**config.mk**
```make
export PLATFORM = ihp-sg13g2
export DESIGN_NAME = fp_mul_sched
export DESIGN_NICKNAME = d
export VERILOG_FILES = /design/src/rtl/fp_pkg.sv /design/src/rtl/fp_rsp_buf.sv /design/src/rtl/fp_mul_sched.sv
export SDC_FILE = /design/constraint.sdc
export NUM_CORES = 1
export LEC_CHECK = 0
export BUFFER_PORTS_ARGS = -buffer_cell sg13g2_buf_2
export CAP_MARGIN = 10
export CORE_MARGIN = 22
export CORE_UTILIZATION = 33
export DETAILED_ROUTE_END_ITERATION = 8
export PLACE_DENSITY_LB_ADDON = 0.05
export SLEW_MARGIN = 20
export SYNTH_ARGS = -nofsm -noshare
export SYNTH_HDL_FRONTEND = slang
export SYNTH_HIERARCHICAL = 1
export SYNTH_SLANG_ARGS = --single-unit
```
**constraint.sdc**
```tcl
create_clock -name clk -period 1.8 [get_ports clk]
set_clock_uncertainty 0.05 [all_clocks]
set_input_delay 0 -clock clk [delete_from_list [all_inputs] [get_ports clk]]
set_output_delay 0 -clock clk [all_outputs]
set_load 0.01 [all_outputs]
```
**src/rtl/fp_pkg.sv**
```systemverilog
// Shared definitions for the FP multiplier scheduler.
// Contents: IEEE-754 exception flag bit positions, the canonical quiet NaN
// used as the timeout result, and the scheduler FSM state encoding.
package fp_pkg;

  // Flag vector layout {NV,DZ,OF,UF,NX}
  localparam int FLAG_NV = 4;
  localparam int FLAG_DZ = 3;
  localparam int FLAG_OF = 2;
  localparam int FLAG_UF = 1;
  localparam int FLAG_NX = 0;

  localparam logic [31:0] QNAN      = 32'h7FC0_0000;
  // A timed-out operation is reported as an invalid operation
  localparam logic [4:0]  FLAGS_TMO = 5'(1) << FLAG_NV;

  typedef enum logic [1:0] {
    S_IDLE  = 2'd0,
    S_ISSUE = 2'd1,
    S_WAIT  = 2'd2
  } state_e;

endpackage

```
**src/rtl/fp_rsp_buf.sv**
```systemverilog
// One-entry valid/ready response holding register.
// Ports:
//   clk, rst_n           clock, asynchronous active-low reset
//   i_wr                 load i_y/i_flags/i_tag and mark the entry valid
//   i_y, i_flags, i_tag  response payload
//   i_ready              consumer takes the response when o_valid is high
//   o_valid              entry occupied
//   o_y, o_flags, o_tag  held payload, stable while o_valid & ~i_ready
module fp_rsp_buf
  import fp_pkg::*;
#(
  parameter int TAG_W = 4
) (
  input  logic             clk,
  input  logic             rst_n,
  input  logic             i_wr,
  input  logic [31:0]      i_y,
  input  logic [4:0]       i_flags,
  input  logic [TAG_W-1:0] i_tag,
  input  logic             i_ready,
  output logic             o_valid,
  output logic [31:0]      o_y,
  output logic [4:0]       o_flags,
  output logic [TAG_W-1:0] o_tag
);

  // NOTE: payload registers are reset as well as the valid bit, so the
  // response outputs read as zero out of reset rather than X.
  always_ff @(posedge clk or negedge rst_n) begin
    if (!rst_n) begin
      o_valid <= 1'b0;
      o_y     <= '0;
      o_flags <= '0;
      o_tag   <= '0;
    end else if (i_wr) begin
      // The scheduler never grants a requester whose entry is full, so a
      // write and a drain cannot land on the same entry in one cycle.
      o_valid <= 1'b1;
      o_y     <= i_y;
      o_flags <= i_flags;
      o_tag   <= i_tag;
    end else if (o_valid && i_ready) begin
      o_valid <= 1'b0;
    end
  end

endmodule

```
**src/rtl/fp_mul_sched.sv**
```systemverilog
// Round-robin scheduler sharing one single-precision FP multiplier between
// two requesters (0: FPU issue port, 1: microcoded coprocessor).
// Ports:
//   req_valid/req_ready   per-requester request handshake (ready = grant)
//   req_a/req_b/req_tag   packed per-requester operands and tag ([31:0] = req 0)
//   rsp_valid/rsp_ready   per-requester one-entry response buffer handshake
//   rsp_y/rsp_flags/rsp_tag  packed per-requester response payload
//   mul_start/mul_a/mul_b    start pulse and registered operands to multiplier
//   mul_y/mul_flags/mul_valid result from multiplier (valid is one cycle)
//   fflags_acc/fflags_clr    sticky OR of delivered flags, synchronous clear
//   tmo_err                  sticky multiplier timeout, cleared only by reset
module fp_mul_sched
  import fp_pkg::*;
#(
  parameter int TAG_W   = 4,
  parameter int TMO_CYC = 15
) (
  input  logic               clk,
  input  logic               rst_n,
  input  logic [1:0]         req_valid,
  output logic [1:0]         req_ready,
  input  logic [63:0]        req_a,
  input  logic [63:0]        req_b,
  input  logic [2*TAG_W-1:0] req_tag,
  output logic [1:0]         rsp_valid,
  input  logic [1:0]         rsp_ready,
  output logic [63:0]        rsp_y,
  output logic [9:0]         rsp_flags,
  output logic [2*TAG_W-1:0] rsp_tag,
  output logic               mul_start,
  output logic [31:0]        mul_a,
  output logic [31:0]        mul_b,
  input  logic [31:0]        mul_y,
  input  logic [4:0]         mul_flags,
  input  logic               mul_valid,
  output logic [4:0]         fflags_acc,
  input  logic               fflags_clr,
  output logic               tmo_err
);

  state_e             r_state, w_state_nxt;
  logic               r_ptr, w_ptr_nxt;
  logic               r_win, w_win;
  logic [TAG_W-1:0]   r_tag;
  logic [7:0]         r_cnt;
  logic [1:0]         w_elig;
  logic               w_grant;
  logic [1:0]         w_wr;
  logic [31:0]        w_wr_y;
  logic [4:0]         w_wr_flags;
  logic               w_tmo;

  // A requester still holding an undrained response is not eligible.
  assign w_elig    = req_valid & ~rsp_valid;
  assign mul_start = (r_state == S_ISSUE);

  // NOTE: every signal driven here gets a default first, so no path can
  // leave one unassigned and infer a latch.
  always_comb begin
    w_state_nxt = r_state;
    w_ptr_nxt   = r_ptr;
    w_win       = r_ptr;
    w_grant     = 1'b0;
    req_ready   = 2'b00;
    w_wr        = 2'b00;
    w_wr_y      = mul_y;
    w_wr_flags  = mul_flags;
    w_tmo       = 1'b0;
    unique case (r_state)
      S_IDLE: begin
        unique case (w_elig)
          2'b01:   w_win = 1'b0;
          2'b10:   w_win = 1'b1;
          default: w_win = r_ptr;
        endcase
        if (|w_elig) begin
          w_grant          = 1'b1;
          req_ready[w_win] = 1'b1;
          w_ptr_nxt        = ~w_win;
          w_state_nxt      = S_ISSUE;
        end
      end
      S_ISSUE: w_state_nxt = S_WAIT;
      S_WAIT: begin
        // A result arriving on the last allowed cycle still wins over timeout.
        if (mul_valid) begin
          w_wr[r_win] = 1'b1;
          w_state_nxt = S_IDLE;
        end else if (r_cnt == 8'(TMO_CYC - 1)) begin
          w_wr[r_win] = 1'b1;
          w_wr_y      = QNAN;
          w_wr_flags  = FLAGS_TMO;
          w_tmo       = 1'b1;
          w_state_nxt = S_IDLE;
        end
      end
      default: w_state_nxt = S_IDLE;
    endcase
  end

  // NOTE: all state below uses non-blocking assignments so every register
  // samples pre-edge values regardless of block ordering.
  always_ff @(posedge clk or negedge rst_n) begin
    if (!rst_n) begin
      r_state    <= S_IDLE;
      r_ptr      <= 1'b0;
      r_win      <= 1'b0;
      r_tag      <= '0;
      r_cnt      <= '0;
      mul_a      <= '0;
      mul_b      <= '0;
      fflags_acc <= '0;
      tmo_err    <= 1'b0;
    end else begin
      r_state <= w_state_nxt;
      r_ptr   <= w_ptr_nxt;
      if (w_grant) begin
        r_win <= w_win;
        r_tag <= req_tag[w_win*TAG_W +: TAG_W];
        mul_a <= req_a[w_win*32 +: 32];
        mul_b <= req_b[w_win*32 +: 32];
      end
      if (r_state == S_ISSUE)     r_cnt <= '0;
      else if (r_state == S_WAIT) r_cnt <= r_cnt + 8'd1;
      // A flag set in the same cycle as a clear survives the clear.
      fflags_acc <= (fflags_clr ? 5'b0 : fflags_acc) | ((|w_wr) ? w_wr_flags : 5'b0);
      if (w_tmo) tmo_err <= 1'b1;
    end
  end

  for (genvar gi = 0; gi < 2; gi++) begin : g_rsp
    fp_rsp_buf #(.TAG_W(TAG_W)) u_buf (
      .clk     (clk),
      .rst_n   (rst_n),
      .i_wr    (w_wr[gi]),
      .i_y     (w_wr_y),
      .i_flags (w_wr_flags),
      .i_tag   (r_tag),
      .i_ready (rsp_ready[gi]),
      .o_valid (rsp_valid[gi]),
      .o_y     (rsp_y[gi*32 +: 32]),
      .o_flags (rsp_flags[gi*5 +: 5]),
      .o_tag   (rsp_tag[gi*TAG_W +: TAG_W])
    );
  end

endmodule
```
**ihp-sg13g2_excerpts/config.mk**
```make
# Some lines of ihp-sg13g2/config.mk
# The design's config.mk overrides what is set with ?=.
export DONT_USE_CELLS += \
sg13g2_lgcp_1 \
sg13g2_sighold \
sg13g2_slgcp_1 \
sg13g2_dfrbp_2
export IO_PLACER_V ?= Metal2
export IO_PLACER_H ?= Metal3
export MIN_ROUTING_LAYER    ?= Metal2
export MAX_ROUTING_LAYER    ?= Metal5
```
**ihp-sg13g2_excerpts/tech.lef**
```lef
# Some lines of ihp-sg13g2/lef/sg13g2_tech.lef
LAYER Metal2
  TYPE ROUTING ;
  DIRECTION VERTICAL ;
  PITCH 0.48 ;
  WIDTH 0.20 ;
END Metal2
LAYER Metal3
  TYPE ROUTING ;
  DIRECTION HORIZONTAL ;
  PITCH 0.42 ;
  WIDTH 0.20 ;
END Metal3
LAYER Metal4
  TYPE ROUTING ;
  DIRECTION VERTICAL ;
  PITCH 0.48 ;
  WIDTH 0.20 ;
END Metal4
LAYER Metal5
  TYPE ROUTING ;
  DIRECTION HORIZONTAL ;
  PITCH 0.42 ;
  WIDTH 0.20 ;
END Metal5
# Some lines of ihp-sg13g2/lef/sg13g2_stdcell.lef
SITE CoreSite
  CLASS CORE ;
  SIZE 0.48 BY 3.78 ;
END CoreSite
```
**ihp-sg13g2_excerpts/setRC.tcl**
```tcl
# Some lines of ihp-sg13g2/setRC.tcl
# kohm/um and pF/um, for estimates until the routed wires are extracted.
set_layer_rc -layer Metal2 -resistance 2.53519E-03 -capacitance 1.69121E-04
set_layer_rc -layer Metal3 -resistance 1.54329E-03 -capacitance 1.82832E-04
set_layer_rc -layer Metal4 -resistance 6.31424E-04 -capacitance 1.66454E-04
set_layer_rc -layer Metal5 -resistance 6.84051E-04 -capacitance 8.57431E-05
set_wire_rc -signal -resistance 2.07259E-03 -capacitance 1.73072E-04
set_wire_rc -clock -resistance 2.48603E-03 -capacitance 1.44812E-04
```
**ihp-sg13g2_excerpts/cells.lib**
```liberty
/* Parts of the Liberty data used for synthesis and timing (excerpt, values as in the source).
   Cells: for some kinds of gate, the type with the most total area after synthesis of the first
   run. Some cells of the worst setup path after synthesis of the first run are included. Some of
   that path's arcs have their delay table, with only the index points near the path's slews and
   loads. Of an arc's conditions, only those that set its delay on the path are kept. Further tables
   are examples, with their first few index points only. Other cells, attributes and tables are
   omitted. */
/* ihp-sg13g2/lib/sg13g2_stdcell_typ_1p20V_25C.lib */
library (sg13g2_stdcell_typ_1p20V_25C) {
  delay_model : table_lookup;
  capacitive_load_unit (1,pf);
  leakage_power_unit : "1pW";
  time_unit : "1ns";
  voltage_unit : "1V";
  nom_temperature : 25;
  nom_voltage : 1.2;
  operating_conditions (sg13g2_stdcell_typ_1p20V_25C) {
    process : 1;
    temperature : 25;
    voltage : 1.2;
  }
  lu_table_template (TIMING_DELAY_7x7ds1) {
    variable_1 : input_net_transition;
    variable_2 : total_output_net_capacitance;
  }
  power_lut_template (passive_POWER_7x1ds1) {
    variable_1 : input_transition_time;
  }
  cell (sg13g2_a22oi_1) {
    area : 10.8486;
    cell_leakage_power : 138.865;
    pin (Y) {
      direction : "output";
      function : "!((A1*A2)+(B1*B2))";
    }
    pin (A1) {
      direction : "input";
      capacitance : 0.00310361;
    }
    pin (A2) {
      direction : "input";
      capacitance : 0.00309569;
    }
    pin (B1) {
      direction : "input";
      capacitance : 0.00303787;
    }
    pin (B2) {
      direction : "input";
      capacitance : 0.00301539;
    }
  }
  cell (sg13g2_and3_1) {
    area : 12.7008;
    pin (X) {
      direction : "output";
      function : "(A*B*C)";
      timing () {
        related_pin : "B";
        timing_sense : positive_unate;
        timing_type : combinational;
        cell_rise (TIMING_DELAY_7x7ds1) {
          index_1 ("0.0186, 0.0966");
          index_2 ("0.001, 0.0234");
          values ( \
            "0.0991048, 0.174572", \
            "0.129781, 0.205969" \
          );
        }
      }
    }
    pin (A) {
      direction : "input";
      capacitance : 0.00253572;
    }
    pin (B) {
      direction : "input";
      capacitance : 0.00251441;
    }
    pin (C) {
      direction : "input";
      capacitance : 0.00252248;
    }
  }
  cell (sg13g2_buf_8) {
    area : 23.5872;
    pin (X) {
      direction : "output";
      function : "A";
      timing () {
        related_pin : "A";
        timing_sense : positive_unate;
        timing_type : combinational;
        cell_rise (TIMING_DELAY_7x7ds1) {
          index_1 ("0.0186, 0.0966");
          index_2 ("0.001, 0.1872");
          values ( \
            "0.0558704, 0.128711", \
            "0.0936785, 0.167695" \
          );
        }
      }
    }
    pin (A) {
      direction : "input";
      capacitance : 0.00856578;
    }
  }
  cell (sg13g2_dfrbpq_1) {
    area : 48.9888;
    cell_leakage_power : 510.516;
    pin (Q) {
      direction : "output";
      function : "IQ";
    }
    pin (CLK) {
      direction : "input";
      capacitance : 0.00276968;
      internal_power () {
        rise_power (passive_POWER_7x1ds1) {
          index_1 ("0.0186, 0.0966");
          values ( \
            "0.0110468, 0.0106605" \
          );
        }
      }
    }
    pin (D) {
      direction : "input";
      capacitance : 0.00141962;
    }
    pin (RESET_B) {
      direction : "input";
      capacitance : 0.00508666;
    }
    ff (IQ,IQN) {
      clear : "RESET_B'";
      clocked_on : "CLK";
      next_state : "D";
    }
  }
  cell (sg13g2_mux2_1) {
    area : 18.144;
    cell_leakage_power : 246.339;
    pin (X) {
      direction : "output";
      function : "(!S*A0)+(S*A1)";
      timing () {
        related_pin : "S";
        timing_sense : negative_unate;
        timing_type : combinational;
        when : "(A0 * !A1)";
        cell_fall (TIMING_DELAY_7x7ds1) {
          index_1 ("0.0186, 0.0966");
          index_2 ("0.001, 0.0234");
          values ( \
            "0.138607, 0.204684", \
            "0.171992, 0.237997" \
          );
        }
      }
    }
    pin (A0) {
      direction : "input";
      capacitance : 0.00278055;
    }
    pin (A1) {
      direction : "input";
      capacitance : 0.00288461;
    }
    pin (S) {
      direction : "input";
      capacitance : 0.00505031;
    }
  }
  cell (sg13g2_nand2b_1) {
    area : 9.072;
    pin (Y) {
      direction : "output";
      function : "!(!A_N*B)";
      timing () {
        related_pin : "A_N";
        timing_sense : positive_unate;
        timing_type : combinational;
        cell_fall (TIMING_DELAY_7x7ds1) {
          index_1 ("0.0186, 0.0966");
          index_2 ("0.001, 0.0234");
          values ( \
            "0.0626503, 0.158686", \
            "0.0948581, 0.191487" \
          );
        }
      }
    }
    pin (A_N) {
      direction : "input";
      capacitance : 0.00224218;
    }
    pin (B) {
      direction : "input";
      capacitance : 0.00302537;
    }
  }
  cell (sg13g2_nor2_1) {
    area : 7.2576;
    pin (Y) {
      direction : "output";
      function : "!(A+B)";
      timing () {
        related_pin : "B";
        timing_sense : negative_unate;
        timing_type : combinational;
        cell_rise (TIMING_DELAY_7x7ds1) {
          index_1 ("0.0186, 0.0966, 0.174");
          index_2 ("0.001, 0.0234");
          values ( \
            "0.0354437, 0.167884", \
            "0.0583183, 0.203188", \
            "0.0706742, 0.236449" \
          );
        }
      }
    }
    pin (A) {
      direction : "input";
      capacitance : 0.00304068;
    }
    pin (B) {
      direction : "input";
      capacitance : 0.00291906;
    }
  }
}
```
# --- Cells and area after synthesis of the first run, for the excerpt's cell types ---
synth_cell_usage:
  columns: ["lib_cell", "n", "total_area_um2"]
  rows:
  - ["dfrbpq_1", 170, 8328.1]
  - ["mux2_1", 78, 1415.2]
  - ["a22oi_1", 71, 770.3]
  - ["nand2b_1", 84, 762.0]
  - ["buf_8", 5, 117.9]
  - ["nor2_1", 11, 79.8]
  - ["and3_1", 2, 25.4]
  - ["types not in the excerpt (21)", 286, 3231.4]
  - ["total", 707, 14730.2]

# --- Slew, load and delay along the worst setup path after synthesis of the first run ---
# OpenSTA, ideal clock, no wires.
synth_launch:
  kind: "register -> register"
  launch_clock_arrival_ns: 0.0000
synth_path_arcs:
  columns: ["lib_cell", "pins", "edge_in_out", "input_transition_ns", "output_load_pF", "arc_delay_ns", "t_out_ns"]
  rows:
  - ["dfrbpq_1", "CLK->Q", "rise->rise", 0.0000, 0.0087, 0.1698, 0.1698]
  - ["buf_8", "A->X", "rise->rise", 0.0467, 0.0200, 0.0770, 0.2467]
  - ["and3_1", "B->X", "rise->rise", 0.0248, 0.0087, 0.1275, 0.3743]
  - ["buf_8", "A->X", "rise->rise", 0.0545, 0.0180, 0.0800, 0.4542]
  - ["nand3b_1", "B->Y", "rise->fall", 0.0242, 0.0045, 0.0797, 0.5339]
  - ["nor2b_1", "B_N->Y", "fall->fall", 0.0711, 0.0050, 0.0911, 0.6250]
  - ["nand2b_1", "A_N->Y", "fall->fall", 0.0309, 0.0090, 0.1019, 0.7270]
  - ["nor2_1", "B->Y", "fall->rise", 0.0807, 0.0173, 0.1575, 0.8844]
  - ["buf_16", "A->X", "rise->rise", 0.1634, 0.0795, 0.1309, 1.0153]
  - ["buf_16", "A->X", "rise->rise", 0.0397, 0.0510, 0.0761, 1.0914]
  - ["mux2_1", "S->X", "rise->fall", 0.0275, 0.0014, 0.1437, 1.2351]
synth_path_end:
  arrival_ns: 1.2351
  required_ns: 1.6282
  slack_ns: 0.3931

==> impl_metrics.py, run 1 <==
metrics = {
    "outcome": {
        "status": "finished with violations",
        "violations": "max-fanout violations",
    },
    "floorplan": {
        "die-width_um": 255.3,
        "core.rowCount": 55,
        "fp.dieH_um": 255.3,
        "design.core.area_mm2": 0.04391,
        "pin_count": 338,
        "dieArea_mm2": 0.06518,
        "tapCellCount": 0,
        "start_util_pct": 33.55,
    },
    "clock_network": {
        "htreeDepth": 5,
        "tritoncts_num_sinks": 170,
        "numCtsBuffers": 49,
        "cts_tree": "done",
        "cts_root_buf": "buf_8",
        "clkTransAtPathRegs_ps": 30,
        "insertion_delay_ps": 370,
        "clk_path_buf_depth": 3,
    },
    "timing": {
        "hold_viol_final": 0,
        "tns_ps": 0,
        "tightest_slew_ps": 246.2,
        "drv_fanout": 1,
        "setup_ws_ps": 124.1,
        "timing.final.crit_share_pct": 93.10,
        "finalSetupViolCount": 0,
        "slew_headroom_pct": 90.18,
        "period_needed_ps": 1676,
        "slew_viol_final": 0,
        "max_freq_ghz": 0.5967,
    },
    "routing": {
        "wl_um": 40690,
        "antenna_left": 0,
        "metal2_length_um": 20480,
        "num_vias": 7057,
        "viasPerCell": 5.243,
        "wl_metal3_um": 20100,
        "wl_per_cell_um": 30.23,
        "drt_iter0_drc": 207,
        "drt_pass1_iterations": 4,
        "drcViolationCount": 0,
        "dr_wl_metal4_um": 115,
    },
    "cells_and_area": {
        "synthToLayoutAreaGrowth_pct": 50.48,
        "final_common_cell": "buf_2",
        "multiInputGateArea_mm2": 0.004803,
        "n_fill_cell": 2478,
        "drive_above_1_share_pct": 34.99,
        "final_cell_mix": "buf_2, dlygate4sd3_1, dfrbpq_1, inv_1, nand2b_1",
        "regArea_mm2": 0.008332,
        "insertedDiodeCount": 0,
        "nets": 1519,
    },
    "critical_path": {
        "cp_max_fo": 8,
        "reg2reg_depth": 10,
        "reg2reg_to": "mul_b[21]",
        "cp_slowest_cell": "dlygate4sd3_1",
        "max_stage_delay_ps": 380,
        "cp_top_family": "buffers and inverters",
        "critPathCaptureType": "flip-flop",
        "rrSetupSlack_ps": 120,
        "cp-startpoint": "g_rsp[0].u_buf/o_valid",
        "r2r_start": "g_rsp[0].u_buf/o_valid",
        "endpoint": "mul_b[21]",
        "crit_arrival_ps": 1870,
        "path_cells": "nand2b_2 > a21oi_1 > o21ai_1 > buf_2 > buf_8 > buf_1 > buf_1 > nand2b_1 > a22oi_1 > dlygate4sd3_1",
        "cp.depth": 10,
        "worstSetupPathType": "flip-flop to flip-flop",
        "start_kind": "flip-flop",
        "crit_buf_inv": 5,
        "crit_top_cell": "buf_1",
        "required_ps": 2000,
    },
    "pwr": {
        "p_sw_w": 0.004625,
        "p_clk_share_pct": 21.3,
        "finalPower_w": 0.01837,
        "p_leak_nw": 1561,
        "p_per_area_mw_per_mm2": 828.7,
        "peakVddDrop_mv": 8.063,
        "internal_power_w": 0.01375,
        "power.share.sequential_pct": 44.7,
        "switching_share_pct": 25.17,
        "p_comb_share_pct": 34.0,
    },
    "grt": {
        "grt_pass1_wl_um": 59320,
        "antenna_found_initial": 0,
        "grt_max_degree": 17,
        "gr-total-overflow": 0,
        "grt_pass1_vias": 7927,
        "track_usage_pct": 8.139,
    },
    "yosys": {
        "yosysTopAreaCell": "dfrbpq_1",
        "synth_warnings": 5,
        "synthDistinctLibCells": 28,
        "avgSynthCellArea_um2": 20.84,
        "syn-num-nets": 888,
        "seq_area_frac_synth_pct": 56.54,
        "synth.area.top_cells": "dfrbpq_1, mux2_1, a22oi_1",
        "syn-cell-area_mm2": 0.01473,
        "netlist_instances": 707,
        "synth-seq-cells": 170,
        "synth_top_area_share_pct": 56.54,
    },
    "hold_path": {
        "hold_class": "input pin to flip-flop",
    },
    "placed_design": {
        "io_buffers": 337,
        "dp_hpwl_um": 31120,
        "gp_congestion": 0.6132,
        "place_ws_ps": 110.4,
    },
    "job": {
        "cap_violations": 0,
    },
}
## routing by layer
layer	part of all wire, %	track usage, %	vias to the layer above
Metal3	49	14.49	34
Metal4	0.28	0	0
Metal5	0	0	-
Metal1	-	-	3801
Metal2	50	18.44	3222
## cell type report
cell class              instances  area share (%)
clock buffers                  49           6.785
multi-input cells             405           21.66
flip-flops and latches        170           37.58
repair buffers                632           31.76
clock inverters                10          0.2455
inverters                      80           1.964
## logic make-up (layout without fill, tap and decap cells)
family | Yosys count | after routing | share of synthesized area [%]
simple gates | 159 | 159 | 9.768
buf+inv | 132 | 771 | 10.93
compound gates | 163 | 163 | 12.52
xor+xnor | 1 | 1 | 0.09854
mux | 82 | 82 | 10.15
flops | 170 | 170 | 56.54
## metrics by stage
stage | util (%) | hold WS, ps | cells | instance area (um^2)
2_1_floorplan | - | 31.03 | 707 | 14730
3_3_place_gp | 40.00 | 125.3 | 1101 | 17560
3_5_place_dp | 40.00 | 126.9 | 1101 | 17560
4_1_cts | 50.43 | 102.3 | 1345 | 22140
5_1_grt | 50.49 | 101.9 | 1346 | 22170
6_report | 50.49 | 133.3 | 1346 | 22170
## synth_stat cells
cell type,count
nand3_1,11
or3_1,1
nor3_1,5
a21oi_1,33
and2_1,27
nor2b_1,5
mux2_1,78
buf_1,7
a21o_1,6
inv_1,80
mux2_2,4
and3_1,2
xor2_1,1
nand2b_1,84
buf_2,7
o21ai_1,13
nor4_1,1
buf_8,5
buf_16,15
dfrbpq_1,170
a21oi_2,40
nand2_1,6
a22oi_1,71
nor2_1,11
or2_1,1
nand4_1,2
nand3b_1,3
buf_4,18
## power groups by stage
stage / registers, W / logic, W / clock network [W]
floorplan: 0.00840 / 0.00314 / 0
global placement: 0.00828 / 0.00525 / 0
detailed placement: 0.00823 / 0.00530 / 0
CTS: 0.00823 / 0.00624 / 0.00401
global route: 0.00837 / 0.00682 / 0.00418
finish: 0.00821 / 0.00625 / 0.00391
## worst min-delay path by stage
stage	cells past startpoint	slack, ps	to	startpoint
floorplan	1	30	fflags_acc[0]	fflags_clr
global placement	3	130	mul_b[7]	req_b[7]
detailed placement	3	130	mul_b[5]	req_b[5]
CTS	4	100	mul_b[8]	req_b[40]
global route	4	100	mul_a[13]	req_a[13]
finish	4	130	mul_a[19]	req_a[19]
## tightest hold or removal path, cell delays in order
cell and delay [ps]:
dlygate4sd3_1 360, buf_2 70, nand2b_1 30, a22oi_1 50
## timing repair
action / 4_1_cts / 5_1_grt
hold endpoints to repair: 156 / 0
hold buffers: 185 / 0
setup endpoints to repair: 0 / 35
resized for setup: 0 / 9
setup buffers: 0 / 1
## sequential cells by signal (all words and copies together), names as in the netlist
name	flops
g_rsp.u_buf/o_valid	2
g_rsp.u_buf/o_tag	8
fflags_acc	5
r_cnt	8
mul_b	32
r_state	2
r_ptr	1
g_rsp.u_buf/o_flags	10
tmo_err	1
r_win	1
r_tag	4
g_rsp.u_buf/o_y	64
mul_a	32
Power figures use the tool's default switching activity.
==> inputs of run 2 (changes only) <==
--- a/config.mk
+++ b/config.mk
@@ -8,7 +8,7 @@
 export BUFFER_PORTS_ARGS = -buffer_cell sg13g2_buf_2
 export CAP_MARGIN = 10
 export CORE_MARGIN = 22
-export CORE_UTILIZATION = 33
+export CORE_UTILIZATION = 35
 export DETAILED_ROUTE_END_ITERATION = 8
 export PLACE_DENSITY_LB_ADDON = 0.05
 export SLEW_MARGIN = 20
==> impl_metrics.py, run 2 (synthesized netlist as in run 1, its figures left out) <==
metrics = {
    "cells_and_area": {
        "nets": 1525,
        "insertedDiodeCount": 0,
        "drive_above_1_share_pct": 34.76,
        "largest_register_ffs": 64,
        "fin_area_mm2": 0.02226,
        "final_cell_mix": "buf_2, dlygate4sd3_1, dfrbpq_1, inv_1, nand2b_1",
        "final_common_cell": "buf_2",
        "stdcell_count": 1352,
        "synthToLayoutAreaGrowth_pct": 51.08,
        "reg_top3": "g_rsp.u_buf/o_y: 64 flops, mul_a: 32 flops, mul_b: 32 flops",
        "fin_util_pct": 53.21,
        "largest_register": "g_rsp.u_buf/o_y",
    },
    "clock_network": {
        "cts_root_buf": "buf_8",
        "clk_path_buf_depth": 3,
        "numCtsBuffers": 49,
        "insertion_delay_ps": 370,
        "clkTransAtPathRegs_ps": 30,
        "tritoncts_num_sinks": 170,
        "htreeDepth": 5,
        "cts_tree": "done",
    },
    "routing": {
        "wl_um": 40030,
        "antenna_left": 0,
        "viasPerCell": 5.221,
        "metal2_length_um": 20480,
        "drcViolationCount": 0,
        "drt_pass1_iterations": 4,
        "wl_per_cell_um": 29.61,
        "num_vias": 7059,
        "wl_metal3_um": 19170,
        "drt_iter0_drc": 271,
        "dr_wl_metal4_um": 385,
    },
    "outcome": {
        "status": "finished with violations",
        "violations": "max-fanout violations",
    },
    "critical_path": {
        "start_kind": "flip-flop",
        "required_ps": 2000,
        "crit_arrival_ps": 1870,
        "worstSetupPathType": "flip-flop to flip-flop",
        "cp_max_fo": 7,
        "critPathCaptureType": "flip-flop",
    },
    "pwr": {
        "p_per_area_mw_per_mm2": 846.8,
        "p_leak_nw": 1425,
        "peakVddDrop_mv": 11.22,
    },
    "floorplan": {
        "design.core.area_mm2": 0.04184,
        "fp.dieH_um": 249.2,
        "start_util_pct": 35.22,
        "core.rowCount": 54,
        "pin_count": 338,
        "tapCellCount": 0,
        "dieArea_mm2": 0.06209,
        "die-width_um": 249.2,
    },
    "grt": {
        "gr-total-overflow": 0,
        "grt_pass1_wl_um": 58190,
        "grt_pass1_vias": 7899,
        "track_usage_pct": 8.369,
        "grt_max_degree": 17,
        "antenna_found_initial": 0,
    },
    "timing": {
        "tns_ps": 0,
        "drv_fanout": 1,
        "finalSetupViolCount": 0,
        "tightest_slew_ps": 244.9,
        "slew_viol_final": 0,
        "period_needed_ps": 1665,
        "timing.final.crit_share_pct": 92.48,
        "holdWs_ps": 136.1,
        "hold_viol_final": 0,
        "slew_headroom_pct": 90.23,
        "rsz0062_at_grt": "no",
        "max_freq_ghz": 0.6007,
    },
    "placed_design": {
        "place_area_mm2": 0.01761,
        "post-place-cells": 1106,
        "io_buffers": 337,
        "gp_congestion": 0.6051,
        "dp_hpwl_um": 31140,
    },
    "hold_path": {
        "hold_class": "input pin to flip-flop",
    },
    "job": {
        "cap_violations": 0,
    },
}
## run 2: changes by cell type in the layout (fill, tap and decap cells not counted)
cell and delta:
buf_2 -6, dfrbpq_2 -2, dfrbpq_1 +2, buf_1 +4
dlygate4sd3_1 +1, buf_4 +7
## run 2: final cells by class
cell class	instances	area, um^2
flip-flops and latches	170	8328
inverters	80	435.5
fillers	2318	19580
repair buffers	638	7134
clock inverters	10	54.43
multi-input cells	405	4803
clock buffers	49	1504
## run 2: layer usage
metal / up-vias / part of all wire, % / track usage [%]
Metal1: 3814 / - / -
Metal2: 3185 / 51 / 19.55
Metal3: 60 / 48 / 14.38
Metal4: 0 / 0.96 / 0.07804
Metal5: - / 0 / 0
## run 2: timing repair
action | CTS | global route
endpoints found under the hold margin | 157 | 0
endpoints found under the setup margin | 0 | 42
setup buffers | 0 | 1
resized for setup | 0 | 17
hold buffers | 186 | 0
## run 2: worst max-delay path, cell delays in order, from the launching register on
cell,delay (ps)
dfrbpq_1,230
and3_1,210
nand3b_1,120
or3_1,250
buf_1,140
nor2b_1,100
o21ai_1,80
dlygate4sd3_1,380
## run 2: worst paths after layout
kind / start / endpoint / slack (ps) / cells after the start
setup / recovery: r_cnt[1] / fflags_acc[4] / 140 / 7
hold / removal: req_a[22] / mul_a[22] / 140 / 4
setup reg to reg: r_cnt[1] / fflags_acc[4] / 140 / 7
hold reg to reg: tmo_err / tmo_err / 240 / 1
max in group asynchronous: rst_n / g_rsp[1].u_buf/o_y[5] / 880 / 5
min in group asynchronous: rst_n / mul_b[24] / 240 / 2
## run 2: stage by stage
| stage | setup slack [ps] | total power [W] |
|---|---|---|
| 6_report | 135.4 | 0.01885 |
| 5_1_grt | 8.089 | 0.01984 |
| 4_1_cts | 12.29 | 0.01889 |
| 3_5_place_dp | 166.8 | 0.01353 |
| 3_3_place_gp | 197.3 | 0.01353 |
| 2_1_floorplan | 393.1 | 0.01153 |
## run 2: power breakdown
part | total [W] | internal (W) | switching (W)
combinational | 0.00673 | 0.00398 | 0.00275
clock | 0.00390 | 0.00265 | 0.00125
sequential | 0.00822 | 0.00756 | 0.000662
total | 0.0188 | 0.0142 | 0.00466
==> inputs of run 3 (changes only) <==
--- a/config.mk
+++ b/config.mk
@@ -5,11 +5,12 @@
 export SDC_FILE = /design/constraint.sdc
 export NUM_CORES = 1
 export LEC_CHECK = 0
-export BUFFER_PORTS_ARGS = -buffer_cell sg13g2_buf_2
+export BUFFER_PORTS_ARGS = -buffer_cell sg13g2_buf_4
 export CAP_MARGIN = 10
 export CORE_MARGIN = 22
 export CORE_UTILIZATION = 35
 export DETAILED_ROUTE_END_ITERATION = 8
+export MAX_ROUTING_LAYER = Metal4
 export PLACE_DENSITY_LB_ADDON = 0.05
 export SLEW_MARGIN = 20
 export SYNTH_ARGS = -nofsm -noshare
==> impl_metrics.py, run 3 (synthesized netlist as in run 1, its figures left out) <==
metrics = {
    "cells_and_area": {
        "fin_util_pct": 57.65,
        "largest_register_ffs": 64,
        "drive_above_1_share_pct": 34.79,
        "insertedDiodeCount": 0,
        "stdcell_count": 1354,
        "synthToLayoutAreaGrowth_pct": 63.71,
        "n_fill_cell": 2113,
        "final_cell_mix": "buf_4, dlygate4sd3_1, dfrbpq_1, inv_1, nand2b_1",
        "largest_register": "g_rsp.u_buf/o_y",
        "nets": 1527,
        "final_common_cell": "buf_4",
        "reg_top3": "g_rsp.u_buf/o_y: 64 flops, mul_a: 32 flops, mul_b: 32 flops",
    },
    "floorplan": {
        "design.core.area_mm2": 0.04184,
        "dieArea_mm2": 0.06209,
        "pin_count": 338,
        "fp.dieH_um": 249.2,
        "tapCellCount": 0,
        "start_util_pct": 35.22,
        "core.rowCount": 54,
        "die-width_um": 249.2,
    },
    "clock_network": {
        "clk_path_buf_depth": 3,
        "htreeDepth": 5,
        "clkTransAtPathRegs_ps": 30,
        "insertion_delay_ps": 370,
        "cts_tree": "done",
        "cts_root_buf": "buf_8",
        "numCtsBuffers": 49,
        "tritoncts_num_sinks": 170,
    },
    "timing": {
        "slew_headroom_pct": 90.62,
        "setup_ws_ps": 98.28,
        "max_freq_ghz": 0.5876,
        "rsz0062_at_grt": "no",
        "finalSetupViolCount": 0,
        "hold_viol_final": 0,
        "timing.final.crit_share_pct": 94.54,
        "tns_ps": 0,
        "slew_viol_final": 0,
        "period_needed_ps": 1702,
        "drv_fanout": 1,
        "tightest_slew_ps": 235.2,
    },
    "routing": {
        "antenna_left": 0,
        "viasPerCell": 5.326,
        "drt_pass1_iterations": 5,
        "wl_metal3_um": 19520,
        "dr_wl_metal4_um": 415,
        "wl_um": 40900,
        "wl_per_cell_um": 30.21,
        "top_layer_used": "Metal4",
        "num_vias": 7212,
        "drcViolationCount": 0,
        "metal2_length_um": 20970,
        "drt_iter0_drc": 313,
    },
    "outcome": {
        "violations": "max-fanout violations",
        "status": "finished with violations",
    },
    "pwr": {
        "peakVddDrop_mv": 19.75,
        "power.share.sequential_pct": 43.7,
        "internal_power_w": 0.01421,
        "switching_share_pct": 24.86,
        "p_clk_share_pct": 20.7,
        "p_leak_nw": 1377,
        "p_per_area_mw_per_mm2": 784.4,
        "finalPower_w": 0.01892,
        "p_comb_share_pct": 35.6,
        "p_sw_w": 0.004704,
    },
    "critical_path": {
        "critPathCaptureType": "flip-flop",
        "worstSetupPathType": "flip-flop to flip-flop",
        "cp_slowest_cell": "dlygate4sd3_1",
        "max_stage_delay_ps": 380,
        "cp_top_family": "buffers and inverters",
        "cp_max_fo": 8,
        "path_cells": "buf_4 > or2_1 > o21ai_1 > o21ai_1 > buf_8 > buf_2 > buf_2 > a21oi_2 > a22oi_1 > dlygate4sd3_1",
        "start_kind": "flip-flop",
        "crit_arrival_ps": 1910,
        "required_ps": 2010,
        "crit_buf_inv": 5,
    },
    "grt": {
        "grt_pass1_vias": 8140,
        "antenna_found_initial": 0,
        "grt_max_degree": 17,
        "grt_pass1_wl_um": 61050,
        "track_usage_pct": 12.18,
        "gr-total-overflow": 0,
    },
    "job": {
        "cap_violations": 0,
    },
    "placed_design": {
        "io_buffers": 337,
        "dp_hpwl_um": 31580,
        "place_ws_ps": 193.8,
        "post-place-cells": 1105,
        "gp_congestion": 0.7510,
    },
    "hold_path": {
        "hold_class": "input pin to flip-flop",
    },
}
run 3: cell count changes in the layout (fill, tap and decap cells not counted):
cell,previous run,this run
buf_2,360,25
buf_1,77,78
nand2b_1,83,84
nand2b_2,1,0
buf_8,39,41
buf_4,9,343
dfrbpq_2,0,1
dfrbpq_1,170,169
run 3: final timing paths:
path / to / start / cells after the start / slack [ps]
max reg2reg: r_tag[2] / r_state[1] / 10 / 100
max in group asynchronous: g_rsp[1].u_buf/o_y[24] / rst_n / 5 / 870
max: r_tag[2] / r_state[1] / 10 / 100
min: mul_a[22] / req_a[22] / 4 / 140
min in group asynchronous: mul_a[15] / rst_n / 2 / 200
min reg2reg: tmo_err / tmo_err / 1 / 240
run 3: stage by stage:
step	cell area [um^2]	hold WS [ps]
after detailed placement	19480	127.8
after CTS	24070	104.4
final	24120	136.9
after floorplan	14730	31.03
after global routing	24120	103.8
after global placement	19480	123.8
run 3: area by class of cell:
cell class	instances	area, um^2	area share, %
Inverter	80	435.5	1.805
Timing Repair Buffer	640	8998	37.31
Clock buffer	49	1504	6.236
Sequential cell	170	8330	34.54
Clock inverter	10	54.43	0.2257
Multi-Input combinational cell	405	4797	19.89
run 3: tightest hold or removal path, cell delays in order:
cell	delay, ps
dlygate4sd3_1	360
buf_4	80
nand2b_1	30
a22oi_1	50
run 3: routing by layer:
layer	vias to the layer above	global-route usage (%)
Metal5	-	-
Metal4	0	0.02128
Metal3	81	14.84
Metal2	3310	20.92
Metal1	3821	-
run 3: power by group through the flow:
stage	Clock, W	Sequential, W	Combinational, W
finish	0.00392	0.00826	0.00674
global route	0.00417	0.00843	0.00729
CTS	0.00399	0.00829	0.00672
detailed placement	0	0.00831	0.00614
global placement	0	0.00833	0.00610
floorplan	0	0.00840	0.00314
run 3: what timing repair did:
item | in CTS | in global routing
hold endpoints to repair | 161 | 0
setup endpoints to repair | 0 | 16
resized for setup | 0 | 6
hold buffers | 186 | 0
setup buffers | 0 | 4
